===== src/rtl/alu_op_sequencer.sv =====
// Issues one ALU_8Bit operation at a time behind a valid/ready request/response pair.
// It holds the ALU inputs steady for a per-class settle time and then keeps the response until it is accepted.
module alu_op_sequencer #(
    parameter int unsigned FAST_CYCLES = 1,
    parameter int unsigned MUL_CYCLES  = 4,
    parameter int unsigned DIV_CYCLES  = 8
) (
    input  logic       clk,
    input  logic       reset,
    input  logic       req_valid,
    output logic       req_ready,
    input  logic [2:0] req_op,
    input  logic [7:0] req_a,
    input  logic [7:0] req_b,
    output logic       rsp_valid,
    input  logic       rsp_ready,
    output logic [7:0] rsp_result,
    output logic       rsp_zero,
    output logic       rsp_err,
    output logic       busy,
    output logic [7:0] alu_a,
    output logic [7:0] alu_b,
    output logic       alu_sub,
    output logic [2:0] alu_op_select,
    input  logic [7:0] alu_result
);

    localparam logic [1:0] ST_IDLE = 2'd0;
    localparam logic [1:0] ST_EXEC = 2'd1;
    localparam logic [1:0] ST_DONE = 2'd2;

    localparam logic [3:0] FAST_LOAD = 4'(FAST_CYCLES - 1);
    localparam logic [3:0] MUL_LOAD  = 4'(MUL_CYCLES - 1);
    localparam logic [3:0] DIV_LOAD  = 4'(DIV_CYCLES - 1);

    logic [1:0] state_r;
    logic [1:0] next_state_s;
    logic [3:0] cnt_r;
    logic       op_illegal_s;
    logic       div_zero_s;
    logic       early_done_s;

    // Counter load value: settle cycles minus one, since the EXEC entry edge is the first cycle.
    function automatic logic [3:0] settle_load(input logic [2:0] op);
        logic [3:0] load;
        case (op)
            3'd4:    load = MUL_LOAD;
            3'd5:    load = DIV_LOAD;
            default: load = FAST_LOAD;
        endcase
        return load;
    endfunction

    // Requests that complete without touching the ALU.
    always_comb begin
        op_illegal_s = (req_op > 3'd5);
        div_zero_s   = (req_op == 3'd5) && (req_b == 8'd0);
        early_done_s = op_illegal_s || div_zero_s;
    end

    // Next-state decode.
    always_comb begin
        next_state_s = state_r;
        case (state_r)
            ST_IDLE: begin
                if (req_valid) begin
                    if (early_done_s) begin
                        next_state_s = ST_DONE;
                    end else begin
                        next_state_s = ST_EXEC;
                    end
                end else begin
                    next_state_s = ST_IDLE;
                end
            end
            ST_EXEC: begin
                if (cnt_r == 4'd0) begin
                    next_state_s = ST_DONE;
                end else begin
                    next_state_s = ST_EXEC;
                end
            end
            ST_DONE: begin
                if (rsp_ready) begin
                    next_state_s = ST_IDLE;
                end else begin
                    next_state_s = ST_DONE;
                end
            end
            default: next_state_s = ST_IDLE;
        endcase
    end

    // State and handshake flags; the flags are registered copies of the next-state decode.
    always_ff @(posedge clk or posedge reset) begin
        if (reset) begin
            state_r   <= ST_IDLE;
            req_ready <= 1'b1;
            rsp_valid <= 1'b0;
            busy      <= 1'b0;
        end else begin
            state_r   <= next_state_s;
            req_ready <= (next_state_s == ST_IDLE);
            rsp_valid <= (next_state_s == ST_DONE);
            busy      <= (next_state_s != ST_IDLE);
        end
    end

    // Operand latch, settle counter and response capture.
    always_ff @(posedge clk or posedge reset) begin
        if (reset) begin
            cnt_r         <= 4'd0;
            alu_a         <= 8'd0;
            alu_b         <= 8'd0;
            alu_sub       <= 1'b0;
            alu_op_select <= 3'd0;
            rsp_result    <= 8'd0;
            rsp_zero      <= 1'b0;
            rsp_err       <= 1'b0;
        end else begin
            case (state_r)
                ST_IDLE: begin
                    if (req_valid) begin
                        alu_a         <= req_a;
                        alu_b         <= req_b;
                        alu_sub       <= (req_op == 3'd1);
                        alu_op_select <= req_op;
                        cnt_r         <= settle_load(req_op);
                        if (op_illegal_s) begin
                            rsp_result <= 8'd0;
                            rsp_zero   <= 1'b1;
                            rsp_err    <= 1'b1;
                        end else if (div_zero_s) begin
                            rsp_result <= 8'hFF;
                            rsp_zero   <= 1'b0;
                            rsp_err    <= 1'b1;
                        end else begin
                            rsp_result <= rsp_result;
                        end
                    end else begin
                        cnt_r <= cnt_r;
                    end
                end
                ST_EXEC: begin
                    if (cnt_r != 4'd0) begin
                        cnt_r <= cnt_r - 4'd1;
                    end else begin
                        rsp_result <= alu_result;
                        rsp_zero   <= (alu_result == 8'd0);
                        rsp_err    <= 1'b0;
                    end
                end
                ST_DONE: begin
                    cnt_r <= cnt_r;
                end
                default: begin
                    cnt_r <= 4'd0;
                end
            endcase
        end
    end

endmodule


===== config.mk =====
export PLATFORM = asap7
export DESIGN_NAME = alu_op_sequencer
export DESIGN_NICKNAME = d
export VERILOG_FILES = /design/src/rtl/alu_op_sequencer.sv
export SDC_FILE = /design/constraint.sdc
export NUM_CORES = 1
export LEC_CHECK = 0
export ABC_CLOCK_PERIOD_IN_PS = 230
export BUFFER_PORTS_ARGS = -buffer_cell BUFx2_ASAP7_75t_R
export CAP_MARGIN = 0
export CORE_MARGIN = 1
export CORE_UTILIZATION = 41
export CORNER = BC
export DETAILED_ROUTE_END_ITERATION = 8
export PLACE_DENSITY = 0.65
export REMOVE_ABC_BUFFERS = 1
export SLEW_MARGIN = 20
export SYNTH_ARGS = -nofsm -noshare
export SYNTH_HDL_FRONTEND = slang
export SYNTH_SLANG_ARGS = --single-unit

===== constraint.sdc =====
# times in ps, capacitances in fF
create_clock -name clk -period 230 [get_ports clk]
set_input_delay 57.5 -clock clk [delete_from_list [all_inputs] [get_ports clk]]
set_output_delay 57.5 -clock clk [all_outputs]
set_load 0.5 [all_outputs]

===== asap7_excerpts/config.mk =====
# From asap7/config.mk (excerpt)
# A value set with ?= is a default, which the design's own settings replace.
export DONT_USE_CELLS          = *x1p*_ASAP7* *xp*_ASAP7*
export DONT_USE_CELLS          += SDF* ICG*
export PLACE_DENSITY ?= 0.60
export MIN_ROUTING_LAYER       ?= M2
export MIN_CLK_ROUTING_LAYER   ?= M4
export MAX_ROUTING_LAYER       ?= M7

===== asap7_excerpts/tech.lef =====
# From asap7/lef/asap7_tech_1x_201209.lef (excerpt)
LAYER M2
  TYPE ROUTING ;
  DIRECTION HORIZONTAL ;
  WIDTH 0.018 ;
  PITCH 0.045 0.036 ;
END M2
LAYER M3
  TYPE ROUTING ;
  DIRECTION VERTICAL ;
  PITCH 0.036 ;
  WIDTH 0.018 ;
END M3
LAYER M4
  TYPE ROUTING ;
  DIRECTION HORIZONTAL ;
  PITCH 0.048 ;
  WIDTH 0.024 ;
END M4
LAYER M5
  TYPE ROUTING ;
  DIRECTION VERTICAL ;
  PITCH 0.048 ;
  WIDTH 0.024 ;
END M5
LAYER M6
  TYPE ROUTING ;
  DIRECTION HORIZONTAL ;
  PITCH 0.064 ;
  WIDTH 0.032 ;
END M6
LAYER M7
  TYPE ROUTING ;
  DIRECTION VERTICAL ;
  PITCH 0.064 ;
  WIDTH 0.032 ;
  TYPE ROUTING ;
  DIRECTION VERTICAL ;
END M7
# From asap7/lef/asap7sc7p5t_28_R_1x_220121a.lef (excerpt)
SITE asap7sc7p5t
  CLASS CORE ;
  SIZE 0.054 BY 0.270 ;
END asap7sc7p5t

===== asap7_excerpts/setRC.tcl =====
# From asap7/setRC.tcl (excerpt)
# Resistance in kohm and capacitance in fF, per um of wire. Final timing uses extracted values instead.
set_layer_rc -layer M2 -resistance 4.62311E-02 -capacitance 1.84542E-01
set_layer_rc -layer M3 -resistance 3.63251E-02 -capacitance 1.53955E-01
set_layer_rc -layer M4 -resistance 2.03083E-02 -capacitance 1.89434E-01
set_layer_rc -layer M5 -resistance 1.93005E-02 -capacitance 1.71593E-01
set_layer_rc -layer M6 -resistance 1.18619E-02 -capacitance 1.76146E-01
set_layer_rc -layer M7 -resistance 1.25311E-02 -capacitance 1.47030E-01
set_wire_rc -signal -resistance 3.23151E-02 -capacitance 1.73323E-01
set_wire_rc -clock -resistance 5.13971E-02 -capacitance 1.44549E-01

===== asap7_excerpts/cells.lib =====
/* Parts of the Liberty data used for synthesis and timing (excerpt, values as in the source).
   Cells: for some kinds of gate, the type with the most total area after synthesis. Some cells of
   the worst setup path after layout are included. Delay tables are given for some arcs of that
   path, cut to the rows and columns near its slews and loads. The other tables are samples, cut to
   their first index points. All files have the units and conditions of the first. Everything else
   is left out. */
/* asap7/lib/NLDM/asap7sc7p5t_INVBUF_RVT_FF_nldm_220122.lib.gz */
library (asap7sc7p5t_INVBUF_RVT_FF_nldm_211120) {
  delay_model : table_lookup;
  capacitive_load_unit (1,ff);
  leakage_power_unit : "1pW";
  time_unit : "1ps";
  voltage_unit : "1V";
  input_threshold_pct_fall : 50;
  input_threshold_pct_rise : 50;
  nom_temperature : 0;
  nom_voltage : 0.77;
  output_threshold_pct_fall : 50;
  output_threshold_pct_rise : 50;
  slew_lower_threshold_pct_fall : 10;
  slew_lower_threshold_pct_rise : 10;
  slew_upper_threshold_pct_fall : 90;
  slew_upper_threshold_pct_rise : 90;
  operating_conditions (PVT_0P77V_0C) {
    process : 1;
    temperature : 0;
    voltage : 0.77;
  }
  lu_table_template (delay_template_7x7_x1) {
    variable_1 : input_net_transition;
    variable_2 : total_output_net_capacitance;
  }
  cell (BUFx2_ASAP7_75t_R) {
    area : 0.0729;
    pin (Y) {
      direction : output;
      function : "A";
      max_capacitance : 92.16;
      timing () {
        related_pin : "A";
        timing_sense : positive_unate;
        timing_type : combinational;
        cell_rise (delay_template_7x7_x1) {
          index_1 ("10, 20, 40, 80");
          index_2 ("1.44, 2.88");
          values ( \
            "14.375, 16.6819", \
            "17.1077, 19.4002", \
            "20.8177, 23.184", \
            "25.6039, 28.1015" \
          );
        }
      }
    }
    pin (A) {
      direction : input;
      capacitance : 0.577042;
    }
  }
  cell (INVx1_ASAP7_75t_R) {
    area : 0.04374;
    leakage_power () {
      value : 32.6162;
    }
    pin (Y) {
      direction : output;
      function : "!A";
      max_capacitance : 46.08;
      timing () {
        related_pin : "A";
        timing_sense : negative_unate;
        timing_type : combinational;
        cell_rise (delay_template_7x7_x1) {
          index_1 ("20, 40, 80");
          index_2 ("1.44, 2.88, 5.76");
          values ( \
            "11.5546, 16.0743, 23.6779", \
            "15.3862, 21.4407, 30.6086", \
            "20.7902, 28.861, 41.2033" \
          );
        }
      }
    }
    pin (A) {
      direction : input;
      capacitance : 0.683716;
    }
  }
}
/* asap7/lib/NLDM/asap7sc7p5t_OA_RVT_FF_nldm_211120.lib.gz */
library (asap7sc7p5t_OA_RVT_FF_nldm_211120) {
  cell (OA21x2_ASAP7_75t_R) {
    area : 0.10206;
    leakage_power () {
      value : 118.393;
    }
    pin (Y) {
      direction : output;
      function : "(A1 * B) + (A2 * B)";
      max_capacitance : 92.16;
    }
    pin (A1) {
      direction : input;
      capacitance : 0.618357;
    }
    pin (A2) {
      direction : input;
      capacitance : 0.64849;
    }
    pin (B) {
      direction : input;
      capacitance : 0.636321;
    }
  }
}
/* asap7/lib/NLDM/asap7sc7p5t_SIMPLE_RVT_FF_nldm_211120.lib.gz */
library (asap7sc7p5t_SIMPLE_RVT_FF_nldm_250407) {
  cell (NAND2x1_ASAP7_75t_R) {
    area : 0.08748;
    cell_leakage_power : 73.0228;
    leakage_power () {
      value : 73.0228;
    }
    pin (Y) {
      direction : output;
      function : "(!A) + (!B)";
      max_capacitance : 46.08;
    }
    pin (A) {
      direction : input;
      capacitance : 1.07898;
    }
    pin (B) {
      direction : input;
      capacitance : 1.08055;
    }
  }
  cell (OR3x1_ASAP7_75t_R) {
    area : 0.08748;
    cell_leakage_power : 72.8067;
    leakage_power () {
      value : 72.8067;
    }
    pin (Y) {
      direction : output;
      function : "(A) + (B) + (C)";
      max_capacitance : 46.08;
    }
    pin (A) {
      direction : input;
      capacitance : 0.653695;
    }
    pin (B) {
      direction : input;
      capacitance : 0.613187;
    }
    pin (C) {
      direction : input;
      capacitance : 0.646268;
    }
  }
}
/* asap7/lib/NLDM/asap7sc7p5t_SEQ_RVT_FF_nldm_220123.lib */
library (asap7sc7p5t_SEQ_RVT_FF_nldm_220123) {
  lu_table_template (delay_template_7x7) {
    variable_1 : input_net_transition;
    variable_2 : total_output_net_capacitance;
  }
  power_lut_template (passive_power_template_7x1) {
    variable_1 : input_transition_time;
  }
  cell (DFFASRHQNx1_ASAP7_75t_R) {
    area : 0.37908;
    leakage_power () {
      value : 190.671;
    }
    pin (QN) {
      direction : output;
      function : "IQN";
      max_capacitance : 46.08;
      timing () {
        related_pin : "CLK";
        timing_sense : non_unate;
        timing_type : rising_edge;
        cell_fall (delay_template_7x7) {
          index_1 ("20, 40, 80");
          index_2 ("2.88, 5.76, 11.52");
          values ( \
            "51.0991, 60.73, 76.2625", \
            "55.2367, 64.8754, 80.4174", \
            "60.7485, 70.3828, 85.9414" \
          );
        }
      }
    }
    pin (CLK) {
      direction : input;
      capacitance : 0.503152;
      internal_power () {
        when : "(!D * !RESETN * !SETN * !QN)";
        rise_power (passive_power_template_7x1) {
          index_1 ("5, 10, 20");
          values ( \
            "0.3345, 0.32966, 0.324972" \
          );
        }
      }
    }
    pin (D) {
      direction : input;
      capacitance : 0.623429;
    }
    pin (RESETN) {
      direction : input;
      capacitance : 0.802909;
    }
    pin (SETN) {
      direction : input;
      capacitance : 1.16446;
    }
    ff (IQN,IQNN) {
      clear : "!SETN";
      clocked_on : "CLK";
      next_state : "!D";
      preset : "!RESETN";
    }
  }
}

### The excerpt's cells in the synthesized netlist

Cells by type
* DFFASRHQNx1: number 38, area 14.405 µm²
* OA21x2: number 42, area 4.287 µm²
* OR3x1: number 25, area 2.187 µm²
* INVx1: number 40, area 1.750 µm²
* NAND2x1: number 8, area 0.700 µm²
* BUFx2: number 7, area 0.510 µm²
* types not in the excerpt (19): number 38, area 3.922 µm²
* all cells: number 198, area 27.760 µm²

### Worst setup path after layout, arc by arc

Loads are pin plus wire capacitance. Wire resistance can move a delay away from a plain table lookup.

* kind: flip-flop to output port
* clock arrival at the launching flip-flop: 36.6 ps

Arcs
* DFFASRHQNx1: pins CLK->QN, edges rise->fall, wire delay to the input 0.0 ps, input slew 22.3 ps, output load 9.88 fF, arc delay 71.2 ps, arrival at the output 107.8 ps
* INVx1: pins A->Y, edges fall->rise, wire delay to the input 1.2 ps, input slew 64.3 ps, output load 2.45 fF, arc delay 23.7 ps, arrival at the output 132.7 ps
* BUFx2: pins A->Y, edges rise->rise, wire delay to the input 0.1 ps, input slew 29.6 ps, output load 0.62 fF, arc delay 17.6 ps, arrival at the output 150.4 ps

* arrival: 150.5 ps
* data required time: 172.5 ps
* slack: 22.0 ps

==> summary by stage <==
Layout
The antenna cell count is 0. The fraction of final layout cells with drive strength greater than 1 is 42.0%. At the end of the flow, the number of nets in the layout was 332. Fill cells in the final layout number 422. The area taken by multi-input logic gates is 10.8 um2. The area growth from synthesis to layout is 29.7%.

The final core utilization is 54.5%. Registers take 14.4 um2.

Worst setup path
The critical path endpoint category is an output port. STA puts the critical path data arrival time at 150 ps. The slowest cell on the critical path is DFFASRHQNx1_ASAP7_75t_R. The setup check on the worst reg-to-reg path leaves a slack of 36 ps.

The critical path class is reg -> out. Data on the critical path is required at its endpoint by 173 ps. The worst-path maximum fanout is 11. The largest single stage delay on the critical path is 71 ps. The buffers plus inverters on the worst setup path is 2. The category of the worst setup path launch point is a flop. Walking the worst path, the cells encountered are INVx1 > BUFx2. Grouping stages by cell kind, the critical path spends the most delay in flip-flops.

STA
On the final layout, the worst clock skew is 3.11 ps. Setup repair after global routing left no endpoint under its margin. At the pin with the least slew margin, the transition time is 84.9 ps. After routing, the total negative slack on setup checks comes to 0 ps.

The worst-case headroom to the max-slew limit is 73.5%. The maximum clock frequency is 4810 MHz. The worst path uses 90.4% of the clock period. The number of failing hold endpoints at the final stage is 0. The final max-slew violation count is 0.

The final worst-path setup slack is 22.0 ps. The total of endpoints with negative setup slack in the final report is 0. The final critical path time including I/O delays and setup is 208 ps. The tightest hold path in the finished design has a slack of 34.8 ps.

Yosys
The fraction of the yosys area taken by sequential cells is 51.9%. The number of distinct standard cells referenced by the synthesized netlist is 25. By area the synthesized netlist is led by DFFASRHQNx1_ASAP7_75t_R (52%), OA21x2_ASAP7_75t_R (15%), OR3x1_ASAP7_75t_R (7.9%).

The proportion of register bits with asynchronous set or reset after synthesis is 100%. After synthesis the cells add up to 27.8 um2. The most instantiated flip-flop cell in the synthesis netlist is DFFASRHQNx1_ASAP7_75t_R.

The commonest cells after synthesis are OA21x2_ASAP7_75t_R (42), INVx1_ASAP7_75t_R (40), DFFASRHQNx1_ASAP7_75t_R (38). Averaged over all synthesized cells, the footprint is 0.140 um2. For this run, the number of Yosys warnings is 1. The most frequently used cell type in the post-synthesis netlist is OA21x2_ASAP7_75t_R.

The number of cells produced by synthesis is 198. The proportion of netlist area held by the largest area contributor is 51.9%. The synthesized design spends more area on one cell type than any other, namely DFFASRHQNx1_ASAP7_75t_R. The total of flip-flops plus latches after synthesis is 38.

Global routing
The largest net degree at the start of global routing is 27. The first global-routing pass estimated 885 um of wire. The number of global-route vias before repair is 1,970. For this run the aggregate overflow at the end of global routing stands at 0. The aggregate global-route resource usage is 6.75%.

Die
During I/O placement, the number of pins put on the boundary was 64. The core region is 66.0 um2. The starting utilization of the core area is 42.0%. The overall die area is 105 um2. The number of core rows is 30.

The vertical die dimension is 10.2 um. The floorplan step set the die width to 10.2 um.

CTS
The buffer cell driving the clock tree root is BUFx2_ASAP7_75t_R. The number of buffers inserted by hold repair at cts is 0. The number of setup buffers added after CTS is 0.

The TritonCTS clock tree is done. The CTS sink count is 38. The buffer depth of the longest clock path is 2. The count of H-tree levels built during CTS is 2. Counting the buffers created by CTS gives 5.

At the later pin of the worst-skew pair, clock insertion delay measures 38 ps. Gates resized during post-CTS repair numbered 0. Clock-pin slew was measured on the worst setup and hold paths at 22 ps.

Placement
The half-perimeter wire length after placement is 435 um. The setup slack after placement is 17.3 ps. At the end of routability-driven placement, the weighted congestion stood at 0.521. Buffers placed on the I/O ports in this run total 63.

Job
The tool flagged a number of max-cap violations equal to 0.

Route
The detail-routed via count per cell is 5.84. The M2 wire length is 203 um. After detailed routing, the number of remaining DRC violations is 0. The detailed-route wire length per cell is 1.54 um. The routed design has 553 um of wire. The first detailed-routing pass ran for 2 iterations. The detailed-routed wire length on M3 is 269 um. Once detail routing completed, the nets flagged for antenna violations numbered 0. The detailed-route via count is 2,102.

The total M4 wirelength after detailed routing is 43 um. The count of routing violations after the opening detailed-route iteration is 8.

Pwr
Across the VDD grid, the largest voltage drop is 5840 uV. The cell area power density is 34,300 nW/um2. For this design the static power due to leakage is 17.0 nW.

Min path
In this run the worst hold path is classified as in -> async.

Run status
The run finished with clean final reports.
-- metal layers --
metal  vias to the layer above  part of all wire, %  global-route usage (%)
M7                           -                    0                       0
M6                           0                    0                       0
M5                           0                  6.7                    3.04
M4                          55                  7.8                    2.52
M3                         113                   49                    13.2
M2                        1118                   37                    14.4
M1                         816                    -                       -
-- power by group --
part	leakage [nW]	switching (mW)	internal, mW
registers	4.58	0.0569	0.419
logic	12.1	0.295	0.341
clock network	0.370	0.0751	0.0490
-- metrics by stage --
stage	instances	total power, mW	cell area, um2
CTS	360	1.24	36.0
global route	360	1.28	36.0
detailed placement	354	1.13	35.5
floorplan	227	0.940	28.7
finish	360	1.24	36.0
global placement	354	1.12	35.5
-- logic make-up (layout without fill, tap and decap cells) --
| group | count (synthesis) | in the layout | share of synthesized area [%] |
|---|---|---|---|
| AO/OA/AOI/OAI | 58 | 58 | 21.6 |
| AND/OR/NAND/NOR | 51 | 51 | 17.2 |
| buffers and inverters | 50 | 115 | 9.09 |
| flip-flops | 38 | 38 | 51.9 |
| other | 1 | 38 | 0.158 |
-- sequential cells by signal, summed over array words and instances, names as in the netlist --
name	count
alu_a	8
alu_b	8
rsp_result	8
cnt_r	4
alu_op_select	3
alu_sub	1
busy	1
req_ready	1
rsp_err	1
rsp_valid	1
rsp_zero	1
state_r	1
-- area by class of cell --
cell class              count  share of cell area, %
clock buffers               6                   1.50
repair buffers             67                   13.9
inverters                  42                   5.18
flip-flops and latches     38                   40.0
well taps                  60                   4.86
tie cells                  38                   4.62
multi-input cells         109                   30.0
-- path summary, 6_finish.rpt --
check                           depth (start not counted)                   endpoint                  from
worst max-delay path                                    2                  rsp_valid   rsp_valid$_DFF_PP0_
worst min-delay path                                    2  rsp_result[1]$_DFFE_PP0P_                 reset
worst max register to register                          4  rsp_result[6]$_DFFE_PP0P_   rsp_valid$_DFF_PP0_
worst min register to register                          1       cnt_r[3]$_DFFE_PP0P_  cnt_r[3]$_DFFE_PP0P_
max in group asynchronous                               3       alu_b[7]$_DFFE_PP0P_                 reset
min in group clk                                        1       cnt_r[3]$_DFFE_PP0P_  cnt_r[3]$_DFFE_PP0P_
-- layout by cell type, fill, tap and decap left out --
| master | count |
|---|---|
| AO32x1_ASAP7_75t_R | 1 |
| AND2x4_ASAP7_75t_R | 1 |
| AO21x1_ASAP7_75t_R | 7 |
| BUFx8_ASAP7_75t_R | 1 |
| OAI22x1_ASAP7_75t_R | 2 |
| OR2x2_ASAP7_75t_R | 2 |
| NOR2x1_ASAP7_75t_R | 1 |
| NAND2x1_ASAP7_75t_R | 8 |
| INVx1_ASAP7_75t_R | 40 |
| DFFASRHQNx1_ASAP7_75t_R | 38 |
| OAI21x1_ASAP7_75t_R | 2 |
| AND3x1_ASAP7_75t_R | 2 |
| NOR2x2_ASAP7_75t_R | 1 |
| AOI21x1_ASAP7_75t_R | 2 |
| INVx2_ASAP7_75t_R | 2 |
| OA211x2_ASAP7_75t_R | 2 |
| OA21x2_ASAP7_75t_R | 42 |
| BUFx6f_ASAP7_75t_R | 1 |
| BUFx3_ASAP7_75t_R | 3 |
| AND2x2_ASAP7_75t_R | 3 |
| OR4x1_ASAP7_75t_R | 2 |
| AND4x1_ASAP7_75t_R | 3 |
| NAND3x1_ASAP7_75t_R | 1 |
| BUFx2_ASAP7_75t_R | 68 |
| TIEHIx1_ASAP7_75t_R | 38 |
| OR3x1_ASAP7_75t_R | 25 |
| OR5x1_ASAP7_75t_R | 2 |
-- worst reg2reg max path, stage by stage (launching register included) --
cell and delay, ps:
DFFASRHQNx1_ASAP7_75t_R 71, NAND2x1_ASAP7_75t_R 54, OA21x2_ASAP7_75t_R 29, OR3x1_ASAP7_75t_R 12
OA21x2_ASAP7_75t_R 15
No activity file was read; power rests on OpenSTA's default activity.
